<file path="src/rtl/bus_arb4.sv">
// ---------------------------------------------------------------------------
// bus_arb4 -- four-requester round-robin bus arbiter with turnaround cycle
//
// Purpose
//   Grants ownership of a shared bus to one of four requesters. A winner is
//   chosen by round-robin starting at the rotating pointer ptr. Ownership
//   lasts while the owner keeps its request high. Every release is followed
//   by a one-cycle TURN state and then an IDLE cycle before the next grant.
//   The select output keeps the last owner's index between grants, so the
//   shared 4:1 data mux stays stable while the bus is idle.
//
// Optional feature
//   `define ARB_TIMEOUT_EN compiles in a hold watchdog. An owner is forced
//   off the bus after MAX_HOLD consecutive grant cycles. timeout pulses for
//   the first TURN cycle after such a forced release. Without the macro no
//   hold counter exists and timeout is tied low.
//
// Parameters
//   MAX_HOLD     maximum consecutive grant cycles per ownership (2..255).
//                Only used when ARB_TIMEOUT_EN is defined.
//
// Ports
//   clk          clock; all state updates on the rising edge
//   rst          synchronous, active-high reset
//   req[3:0]     per-requester request, held high while ownership is wanted
//   gnt[3:0]     registered one-hot grant; all zero when there is no owner
//   slct[1:0]    binary index of the current or last owner (mux select)
//   busy         high while any gnt bit is high
//   timeout      one-cycle pulse on a forced release
//   dbg_state_o  FSM state (0 IDLE, 1 GRANT, 2 TURN), for observation only
//   dbg_ptr_o    round-robin pointer, for observation only
// ---------------------------------------------------------------------------
module bus_arb4 #(
    parameter int unsigned MAX_HOLD = 8
) (
    input  logic       clk,
    input  logic       rst,
    input  logic [3:0] req,
    output logic [3:0] gnt,
    output logic [1:0] slct,
    output logic       busy,
    output logic       timeout,
    output logic [1:0] dbg_state_o,
    output logic [1:0] dbg_ptr_o
);

    // Handshake: requester i raises req[i] and holds it while it wants the
    // bus. gnt[i] rises one cycle after req[i] is sampled in IDLE (if i wins)
    // and stays up while req[i] stays high. Dropping req[i] ends the
    // ownership at the next edge. A request that is low at the IDLE sampling
    // edge is simply not seen; there is no latched request.

    typedef enum logic [1:0] {
        IDLE  = 2'd0,
        GRANT = 2'd1,
        TURN  = 2'd2
    } state_t;

    // Elaboration-time range check on the hold limit.
    if (MAX_HOLD < 2 || MAX_HOLD > 255) begin : g_bad_max_hold
        $error("bus_arb4: MAX_HOLD must be in 2..255");
    end

    state_t     state_q;
    logic [3:0] gnt_q;
    logic [1:0] slct_q;
    logic [1:0] ptr_q;

    // Round-robin pick, combinational from the current pointer and request.
    logic [1:0] pick_idx_d;
    logic       pick_vld_d;

`ifdef ARB_TIMEOUT_EN
    // The hold counter counts completed grant cycles minus one. Release is
    // therefore forced at the edge where it reads MAX_HOLD-1, which gives
    // exactly MAX_HOLD cycles of gnt.
    localparam logic [7:0] HOLD_LAST = 8'(MAX_HOLD - 1);

    logic [7:0] hold_q;
    logic       timeout_q;
`endif

    // Scan offsets 3 down to 0 so that the smallest offset from ptr, which
    // is the round-robin winner, is the last one to be assigned.
    always_comb begin
        pick_idx_d = ptr_q;
        pick_vld_d = 1'b0;
        for (int k = 3; k >= 0; k--) begin
            if (req[ptr_q + 2'(k)]) begin
                pick_idx_d = ptr_q + 2'(k);
                pick_vld_d = 1'b1;
            end
        end
    end

    always_ff @(posedge clk) begin
        if (rst) begin
            // Reset wins over everything, including an active grant. There
            // is no TURN cycle after a reset.
            state_q   <= IDLE;
            gnt_q     <= 4'b0000;
            slct_q    <= 2'b00;
            ptr_q     <= 2'b00;
`ifdef ARB_TIMEOUT_EN
            hold_q    <= 8'd0;
            timeout_q <= 1'b0;
`endif
        end else begin
`ifdef ARB_TIMEOUT_EN
            // timeout is a single-cycle pulse; it is set only on the forced
            // release edge below.
            timeout_q <= 1'b0;
`endif
            case (state_q)
                IDLE: begin
                    if (pick_vld_d) begin
                        state_q <= GRANT;
                        gnt_q   <= 4'b0001 << pick_idx_d;
                        slct_q  <= pick_idx_d;
                        ptr_q   <= pick_idx_d + 2'd1;
`ifdef ARB_TIMEOUT_EN
                        hold_q  <= 8'd0;
`endif
                    end
                end

                GRANT: begin
                    // slct_q holds the owner index for the whole ownership.
                    // Requests on other bits are ignored here.
                    if (!req[slct_q]) begin
                        state_q <= TURN;
                        gnt_q   <= 4'b0000;
                    end
`ifdef ARB_TIMEOUT_EN
                    else if (hold_q == HOLD_LAST) begin
                        state_q   <= TURN;
                        gnt_q     <= 4'b0000;
                        timeout_q <= 1'b1;
                    end else begin
                        hold_q <= hold_q + 8'd1;
                    end
`endif
                end

                TURN: begin
                    // Bus turnaround: no grant, requests ignored.
                    state_q <= IDLE;
                end

                default: begin
                    state_q <= IDLE;
                    gnt_q   <= 4'b0000;
                end
            endcase
        end
    end

    assign gnt         = gnt_q;
    assign slct        = slct_q;
    assign busy        = |gnt_q;
    assign dbg_state_o = state_q;
    assign dbg_ptr_o   = ptr_q;

`ifdef ARB_TIMEOUT_EN
    assign timeout = timeout_q;
`else
    assign timeout = 1'b0;
`endif

endmodule

</file>
<file path="config.mk">
export PLATFORM = ihp-sg13g2
export DESIGN_NAME = bus_arb4
export DESIGN_NICKNAME = d
export VERILOG_FILES = /design/src/rtl/bus_arb4.sv
export SDC_FILE = /design/constraint.sdc
export NUM_CORES = 1
export LEC_CHECK = 0
export BUFFER_PORTS_ARGS = -buffer_cell sg13g2_buf_2
export CORE_AREA = 18 18 81 84
export CTS_BUF_LIST = sg13g2_buf_8
export DETAILED_ROUTE_END_ITERATION = 16
export DIE_AREA = 0 0 99 102
export PLACE_DENSITY = 0.45
export SETUP_SLACK_MARGIN = 0.3
export SLEW_MARGIN = 40
export SYNTH_ARGS = -nofsm -noshare
export SYNTH_HDL_FRONTEND = slang
export SYNTH_SLANG_ARGS = --single-unit
</file>
<file path="constraint.sdc">
create_clock -name clk -period 0.9 [get_ports clk]
set_input_delay 0.18 -clock clk [delete_from_list [all_inputs] [get_ports clk]]
set_output_delay 0.18 -clock clk [all_outputs]
set_load 0.02 [all_outputs]
</file>
== Word-level counts from Yosys, hierarchy flattened ==
Cells that the tools add are included.
Storage, ports and cells
  bits in registers: 10
  output and inout bits: 12
  logic and storage cells: 48
Cells by class
  $add $sub $neg: 4
  $lt $le $gt $ge: 5
  eq/ne operators: 4
  shifts and indexed selects: 1
  mux-type cells: 24
  bitwise gates (word level): 1
  reduce and logical (&&, ||, !) cells: 5
Operators by type and width (count)
  < comparator 2 x 3 -> 1 bit, second input constant: 5
  two-way mux 2 bit: 6
  one-hot mux 4 bit (3 select lines): 1
  binary-select mux 1 bit (select 2 bit): 5
  two-way mux 1 bit: 9
  two-way mux 4 bit: 2
  adder 2 x 1 -> 2 bit, second input constant: 2
  adder 2 bit, second input constant: 2
  inequality test 2 bit, second input constant: 2
  one-hot mux 2 bit (2 select lines): 1
  AND reduction 2 bit: 2
  OR reduction 4 bit: 1
  left shift 1 x 2 -> 4 bit, first input constant: 1
  AND reduction 3 bit: 1
  equality test 2 x 1 -> 1 bit, second input constant: 1
  equality test 2 bit, second input constant: 1
  logical NOT 2 bit: 1
  NOT 1 bit: 1

== Logic depth before layout (Yosys ltp) ==
Gate-level depths: netlist of run 1.
  depth after elaboration: 10
  depth in mapped cells: 6

== Worst setup path after synthesis of run 1 ==
OpenSTA, ideal clock, no wires.
  path type: register to register
  start: register ptr_q[1], in the netlist dbg_ptr_o[1]
  end: register gnt_q[1], in the netlist gnt[1]
  library setup time: 0.124 ns
  arrival time: 0.915 ns
  setup slack: -0.138 ns
  stages on the path, launching flop included: 7
  buffers on the path: 1
  cell sequence: dfrbpq_1 nand2_1 a21o_1 a221oi_1 buf_2 nand4_1 a21oi_1
Between the ends
  word-level cells in the longest chain between the ends: 10
  elaborated cells on any way between the ends: 24
  those cells by class: 3 x add/sub; 1 x eq/ne; 1 x shift; 18 x mux; 1 x reduce/logical
RTL lines
  start, declared: RTL line 67  | logic [1:0] ptr_q;
  start signal, assigned: RTL line 120  | ptr_q <= pick_idx_d + 2'd1;
  adder 2 bit: RTL line 89, 90
  binary-select mux 1 bit (select 2 bit): RTL line 89  | if (req[ptr_q + 2'(k)]) begin
  two-way mux 1 bit (implied by the code): RTL line 89
  two-way mux 2 bit (4 in series): RTL line 89
  left shift 1 x 2 -> 4 bit: RTL line 118  | gnt_q <= 4'b0001 << pick_idx_d;
  two-way mux 4 bit: RTL line 116  | if (pick_vld_d) begin
  one-hot mux 4 bit (3 select lines): RTL line 114  | case (state_q)
  end signal, assigned: RTL line 118
  end, declared: RTL line 65  | logic [3:0] gnt_q;
Several ways; a longest one is shown, not always the timed one. The select of a mux whose other input is x is not followed.
A chain may end at the register's enable or synchronous reset.

== Worst setup path after layout of run 1 ==
  start: register ptr_q[1], in the netlist dbg_ptr_o[1]
  end: register slct_q[0], in the netlist slct[0]
Between the ends
  word-level cells in the longest chain between the ends: 8
  elaborated cells on any way between the ends: 20
  those cells by class: 3 x add/sub; 16 x mux; 1 x reduce/logical
RTL lines
  adder 2 bit: RTL line 89
  binary-select mux 1 bit (select 2 bit): RTL line 89
  two-way mux 1 bit (implied by the code): RTL line 89
  two-way mux 1 bit (4 in series): RTL line 89
  AND reduction 2 bit (no source line)
  end signal, assigned: RTL line 119  | slct_q <= pick_idx_d;
  end, declared: RTL line 66  | logic [1:0] slct_q;
Several ways; a longest one is shown, not always the timed one. The select of a mux whose other input is x is not followed.

==> results of run 1 <==
## cell type report
cell class / instances / area (sq um)
multi-input combinational: 49 / 552
tie: 11 / 79.8
clock buffer: 3 / 70.8
fill: 266 / 2070
clock inverter: 1 / 5.44
timing repair buffer: 47 / 709
sequential: 10 / 508
inverter: 3 / 16.3
## power breakdown
group	total [W]	internal, W	switching [W]
clock	0.000368	0.000249	0.000119
sequential	0.000747	0.000703	0.0000441
combinational	0.000674	0.000419	0.000255
## Yosys cell counts
cell type   n  share of area [%]
or2_2       1                1.0
tiehi       1               0.69
buf_1       1               0.69
or3_1       1                1.2
a21o_1      1                1.2
a21oi_1     8                6.9
inv_1       3                1.6
nor4_1      2                2.1
a221oi_1    1                1.4
tielo       1               0.69
nand3b_1    3                3.6
dfrbpq_1   10                 47
xnor2_1     1                1.4
nand2b_1    3                2.6
buf_2       1               0.86
nor2_1      3                2.1
nor2b_1     4                3.4
mux4_1      1                3.6
buf_4       1                1.4
nand2_1     6                4.1
or4_1       1                1.4
nand3_1     2                1.7
nand4_1     2                2.1
or2_1       2                1.7
nor3_1      2                1.7
o21ai_1     5                4.3
## worst reg2reg max path: cells and delay by family (launching register included)
kind	cells	stage delay [ps]
compound gates	3	340
buf+inv	2	250
flops	1	200
simple gates	2	110
## flip-flops by register name, summed over array words and instances, names as in the netlist
register     flops
dbg_state_o      2
slct             2
gnt              4
dbg_ptr_o        2
## worst max path at each step
stage                 start      endpoint  slack, ps  cells after the start
2_1_floorplan  dbg_ptr_o[1]        gnt[1]        -20                      6
3_3_place_gp         req[2]       slct[0]       -210                      8
3_5_place_dp         req[2]  dbg_ptr_o[1]       -200                      7
4_1_cts        dbg_ptr_o[1]        gnt[1]        -70                      6
5_1_grt        dbg_ptr_o[1]        gnt[1]       -220                      6
6_report       dbg_ptr_o[1]       slct[0]       -120                      7
## cell families (layout without fill, tap and decap cells)
logic type                count (synthesis)  after routing  share of synthesized area (%)
other                                     2             11                           1.38
AOI/OAI and AO/OA                        15             15                           13.8
and+or+nand+nor                          32             32                           28.8
DFF                                      10             10                           46.6
buffers and inverters                     6             54                           4.48
xor gates and xnor gates                  1              1                           1.38
muxes                                     1              1                           3.62
## metrics by stage
step           setup WS, ps  cells  util [%]
2_1_floorplan         -21.0     76         -
3_3_place_gp           -213    109      35.3
3_5_place_dp           -202    109      35.3
4_1_cts               -73.7    115      44.4
5_1_grt                -219    124      48.4
6_report               -124    124      48.4
## timing repair
action                     CTS  global route
setup buffers                2             9
setup endpoints to repair   19            20
cloned                       0             0
pin swaps                    2             2
gates resized for setup     26            12
## routing by layer
layer | GRT usage [%] | routed length, um
Metal2 | 8.89 | 1430
Metal3 | 5.57 | 1030
Metal4 | 0 | 12
Metal5 | 0 | 0
==> results.yml, run 1 <==
route:
  antenna_left: 0
  routed_via_density: 4.91
  drt_iter0_drc: 19
  wl_per_cell_um: 19.9
  via_count: 609
  drt_pass1_iterations: 4
  drc_errors: 0
  wl_mm: 2.47
worst_setup_path:
  reg2reg_to: "slct[0]"
  ff2ff_path_depth: 7
  crit_buf_inv: 2
  setup.worst_path.class: "flop to flop"
  rrSetupSlack_ps: -120
  slowest_stage: "dfrbpq_2"
  cp_data_arrival_time_ps: 1030
  worstPathMaxFanout: 7
  worstPathCellList: "nand2_2 > a21o_1 > a221oi_1 > buf_4 > buf_1 > a21oi_2 > nor2_1"
  path_delay_family: "compound AO/OA/AOI/OAI gates"
  slowest_delay_ps: 200
  end_kind: "flop"
  reg2reg_from: "dbg_ptr_o[1]"
  worstPathRequired_ps: 900
  timing.critical_path.from_type: "flop"
clocking:
  cts_tree: "built"
  htreeDepth: 1
  clk_path_buf_depth: 2
  worstSkewPairLatency_ps: 130
  clk_pin_slew_ps: 30
  cts_sinks: 10
  root_buffer: "buf_8"
  cts_hold_buf: 0
  cts_made_buffers: 3
sta:
  maxSlewHeadroom_pct: 92.9
  slew_violations: 0
  hold_viol: 0
  finalCriticalPeriod_ps: 1020
  max_freq_mhz: 977
  fin_ws_ps: -124
  drv_fanout: 0
  setup_viol: 8
  setup_tns_ps: -658
  rsz0062_at_grt: "true"
  clock_skew_ps: 4.23
  post-route-period-util_pct: 114
  max_slew.worst_pin.slew_ps: 178
  hold_ws_ps: 305
placement:
  port_buffers: 16
  hpwlAfterDp_mm: 1.86
  place.gp.congestion: 0.472
  placed_cell_area_sq_mm: 0.00142
status:
  status: "finished, violations left"
  violations: "setup timing"
power:
  p_per_area_mw_per_mm2: 922
  p_leak_nw: 143
  peakVddDrop_mv: 3.89
  report.power.total_w: 0.00179
cells_and_area:
  most-common-layout-cells: "buf_1 (19), buf_8 (17), dfrbpq_2 (10), tiehi (10), buf_2 (10)"
  layout.nets: 131
  drive_gt1_share_pct: 41.1
  final_common_cell: "buf_1"
  antennaDiodeCount: 0
  final_cell_area_sq_mm: 0.00194
  areaGrowthSynthToFinish_pct: 84.5
run:
  cap_violations: 0
die:
  core_sq_mm: 0.00401
  initial_core_util_pct: 26.2
  dieWidth_um: 99
  tapCellCount: 0
  fp.dieH_um: 102
  rows: 17
  dieArea_sq_mm: 0.0101
  io_pins: 18
logic_synthesis:
  syn-cell-area_sq_mm: 0.00105
  yosysUniqueCellTypes: 26
  ys_warn_count: 1
  ys_ff_latch: 10
  syn-instance-count: 67
  synth_seq_area_share_pct: 46.6
  synth.avg_cell_area_sq_um: 15.7
global_route:
  grt_max_degree: 8
  antenna_found_initial: 0
  gr-total-overflow: 0
  track_usage_pct: 3.54
  grt_pass1_wl_mm: 3.87
  grt_pass1_vias: 642
hold_path:
  hp-start: "gnt[3]"
  hold_class: "flop to flop"
  hold_path_end: "gnt[3]"
  whs_path_depth: 2
(Power assumes the default switching activity.)
==> run 2: changes to the inputs <==
- CTS_BUF_LIST: sg13g2_buf_8 -> sg13g2_buf_4 sg13g2_buf_8
- MAX_ROUTING_LAYER: default -> Metal4
==> results.yml, run 2 (synthesis results as in run 1) <==
status:
  status: "finished, violations left"
  violations: "setup timing"
sta:
  hold_ws_ps: 282
  setup_tns_ps: -694
  clock_skew_ps: 5.13
  fin_ws_ps: -133
  maxSlewHeadroom_pct: 93.1
  setup_viol: 8
  drv_fanout: 0
  max_slew.worst_pin.slew_ps: 173
  hold_viol: 0
  max_freq_mhz: 968
  post-route-period-util_pct: 115
  finalCriticalPeriod_ps: 1030
  rsz0062_at_grt: "true"
  slew_violations: 0
route:
  wl_per_cell_um: 20.0
  drt_pass1_iterations: 4
  drt_iter0_drc: 39
  routed_via_density: 4.93
  antenna_left: 0
  wl_mm: 2.54
  drc_errors: 0
  via_count: 626
worst_setup_path:
  worstPathMaxFanout: 7
  worstPathRequired_ps: 940
  cp_data_arrival_time_ps: 1070
  setup.worst_path.class: "flop to flop"
  end_kind: "flop"
  timing.critical_path.from_type: "flop"
clocking:
  clk_pin_slew_ps: 40
  cts_tree: "built"
  root_buffer: "buf_4"
  worstSkewPairLatency_ps: 170
  htreeDepth: 1
  clk_path_buf_depth: 2
  cts_sinks: 10
  cts_made_buffers: 3
global_route:
  grt_pass1_wl_mm: 3.99
  gr-total-overflow: 0
  track_usage_pct: 5.04
  grt_pass1_vias: 663
  antenna_found_initial: 0
  grt_max_degree: 8
power:
  p_per_area_mw_per_mm2: 862
  p_leak_nw: 144
  report.power.total_w: 0.00166
  peakVddDrop_mv: 3.44
cells_and_area:
  final_common_cell: "buf_1"
  antennaDiodeCount: 0
  post-route-util_pct: 48.0
  regArea_sq_um: 508
  layout.nets: 134
  areaGrowthSynthToFinish_pct: 82.9
  largest_register_ffs: 4
  drive_gt1_share_pct: 40.9
  final_cells: 127
  multiInputGateArea_sq_um: 555
  most-common-layout-cells: "buf_1 (22), buf_8 (13), buf_2 (11)"
  fill_cells: 262
die:
  tapCellCount: 0
  io_pins: 18
  initial_core_util_pct: 26.2
  dieArea_sq_mm: 0.0101
  fp.dieH_um: 102
  dieWidth_um: 99
  core_sq_mm: 0.00401
  rows: 17
placement:
  place.gp.congestion: 0.582
  hpwlAfterDp_mm: 1.86
  placed_cells: 109
  port_buffers: 16
hold_path:
  hold_class: "primary input to flop"
run:
  cap_violations: 0
run 2: final timing paths:
kind,slack (ps),endpoint,cells past startpoint,startpoint
setup / recovery,-130,gnt[3],7,dbg_ptr_o[1]
hold / removal,280,gnt[0],4,rst
setup reg to reg,-130,gnt[3],7,dbg_ptr_o[1]
hold reg to reg,380,gnt[0],3,gnt[0]
run 2: area by class of cell:
cell class / instances / share of cell area [%]
clock inverter: 1 / 0.283
tie: 11 / 4.15
inverter: 3 / 0.848
timing repair buffer: 50 / 37.2
multi-input combinational: 49 / 28.8
sequential: 10 / 26.4
clock buffer: 3 / 2.26
run 2: worst max-delay path: stages (launching register included):
cell	delay, ps
dfrbpq_2	210
nand2_2	50
a21o_1	110
a221oi_1	170
buf_4	160
buf_1	80
nand2_2	50
o21ai_1	80
run 2: power breakdown:
group	internal, W	switching (W)	total, W
sequential	0.000700	0.0000441	0.000745
clock	0.000126	0.000103	0.000229
combinational	0.000423	0.000263	0.000686
total	0.00125	0.000410	0.00166
run 2: stage by stage:
stage          setup slack, ps  area [sq um]
2_1_floorplan            -21.0          1140
3_3_place_gp              -213          1420
3_5_place_dp              -202          1420
4_1_cts                  -74.7          1820
5_1_grt                   -226          1930
6_report                  -133          1930
run 2: repair_timing:
item | 4_1_cts | 5_1_grt
hold buffers | 0 | 0
setup buffers | 5 | 9
endpoints found under the setup margin | 21 | 21
pin swaps | 3 | 3
resized for setup | 30 | 7
run 2: per-layer routing:
| layer | global-route usage [%] | wire [um] | vias to the layer above |
|---|---|---|---|
| Metal1 | - | - | 353 |
| Metal2 | 9.26 | 1480 | 267 |
| Metal3 | 5.69 | 1040 | 6 |
| Metal4 | 0 | 20 | 0 |
| Metal5 | - | 0 | - |
==> run 3: changes to the inputs <==
- SETUP_SLACK_MARGIN: 0.3 -> 0.05
==> results.yml, run 3 (synthesis results as in run 1) <==
status:
  status: "finished, violations left"
  violations: "setup timing"
hold_path:
  hp-start: "rst"
  hold_path_end: "dbg_ptr_o[0]"
  whs_path_depth: 4
  hold_class: "primary input to flop"
die:
  rows: 17
  dieWidth_um: 99
  dieArea_sq_mm: 0.0101
  core_sq_mm: 0.00401
  initial_core_util_pct: 26.2
  tapCellCount: 0
  fp.dieH_um: 102
  io_pins: 18
route:
  wl_per_cell_um: 18.6
  via_count: 611
  drc_errors: 0
  wl_mm: 2.26
  drt_pass1_iterations: 4
  antenna_left: 0
  drt_iter0_drc: 47
  routed_via_density: 5.05
placement:
  place_ws_ps: -219
  place.gp.congestion: 0.559
  port_buffers: 16
  hpwlAfterDp_mm: 1.83
worst_setup_path:
  worstPathRequired_ps: 950
  timing.critical_path.from_type: "flop"
  worstPathMaxFanout: 7
  slowest_stage: "dfrbpq_2"
  setup.worst_path.class: "flop to flop"
  end_kind: "flop"
  path_delay_family: "compound AO/OA/AOI/OAI gates"
  slowest_delay_ps: 230
  crit_buf_inv: 2
  cp_data_arrival_time_ps: 1030
  worstPathCellList: "nand2_2 > a21o_1 > a221oi_1 > buf_2 > buf_1 > a21oi_2 > nor2_2"
  rrSetupSlack_ps: -80
  reg2reg_to: "slct[0]"
  ff2ff_path_depth: 7
  reg2reg_from: "dbg_ptr_o[1]"
cells_and_area:
  fill_cells: 259
  areaGrowthSynthToFinish_pct: 47.1
  layout.nets: 129
  regArea_sq_um: 495
  antennaDiodeCount: 0
  largest_register_ffs: 4
  multiInputGateArea_sq_um: 539
  drive_gt1_share_pct: 26.4
  most-common-layout-cells: "buf_1 (27), buf_2 (17), tiehi (10)"
  final_common_cell: "buf_1"
clocking:
  cts_made_buffers: 3
  cts_tree: "built"
  clk_pin_slew_ps: 50
  cts_hold_buf: 0
  htreeDepth: 1
  root_buffer: "buf_4"
  worstSkewPairLatency_ps: 170
  cts_sinks: 10
  clk_path_buf_depth: 2
global_route:
  grt_pass1_vias: 618
  track_usage_pct: 4.67
  antenna_found_initial: 0
  grt_pass1_wl_mm: 3.79
  gr-total-overflow: 0
  grt_max_degree: 9
sta:
  max_freq_mhz: 1020
  clock_skew_ps: 5.42
  fin_ws_ps: -77.0
  setup_viol: 7
  max_slew.worst_pin.slew_ps: 146
  hold_ws_ps: 271
  slew_violations: 0
  rsz0062_at_grt: "true"
  finalCriticalPeriod_ps: 977
  drv_fanout: 0
  hold_viol: 0
  post-route-period-util_pct: 109
  maxSlewHeadroom_pct: 94.2
power:
  p_per_area_mw_per_mm2: 910
  peakVddDrop_mv: 3.53
  report.power.total_w: 0.00141
  p_leak_nw: 161
run:
  cap_violations: 0
## run 3: cell count changes in the layout (fill, tap and decap cells not counted), sizes merged
cell / change
buf: -5
inv: -1
## run 3: where the power goes
| part | switching [W] | internal [W] | total, W |
|---|---|---|---|
| sequential | 0.0000339 | 0.000691 | 0.000725 |
| combinational | 0.000229 | 0.000230 | 0.000459 |
| clock | 0.000102 | 0.000122 | 0.000224 |
## run 3: per-layer routing
layer | wire, um | vias to the layer above | track usage, %
Metal1 | - | 343 | -
Metal2 | 1270 | 260 | 8.70
Metal3 | 952 | 8 | 5.17
Metal4 | 29 | 0 | 0
Metal5 | 0 | - | -
## run 3: layout make-up
type	instances	share of cell area [%]
Inverter	3	1.06
Clock buffer	3	2.81
Timing Repair Buffer	45	24.2
Multi-Input combinational cell	49	34.8
Sequential cell	10	32.0
Tie cell	11	5.16
## run 3: worst reg2reg max path, stage by stage (launching register included)
cell	delay (ps)
dfrbpq_2	230
nand2_2	60
a21o_1	110
a221oi_1	140
buf_2	140
buf_1	90
a21oi_2	60
nor2_2	40
## run 3: what timing repair did
item,CTS,global route
endpoints found under the setup margin,9,9
resized for setup,5,2
endpoints found under the hold margin,0,0
gates cloned,0,0
pin swaps,1,3
setup buffers,3,4
## run 3: how the worst max path moves through the flow
stage | from | endpoint | slack [ps] | depth (start not counted)
6_report | dbg_ptr_o[1] | slct[0] | -80 | 7
3_3_place_gp | req[3] | gnt[0] | -230 | 7
3_5_place_dp | req[3] | gnt[0] | -220 | 7
2_1_floorplan | dbg_ptr_o[1] | gnt[1] | -20 | 6
4_1_cts | dbg_ptr_o[1] | gnt[3] | -70 | 6
5_1_grt | dbg_ptr_o[1] | dbg_ptr_o[1] | -160 | 6
## run 3: stage by stage
stage	TNS (ps)	cells	instance area (sq um)	util (%)
floorplan	-34.3	76	1130	-
global placement	-1640	111	1410	35.1
detailed placement	-1540	111	1410	35.1
CTS	-360	117	1510	37.6
global route	-1000	121	1550	38.6
finish	-388	121	1550	38.6
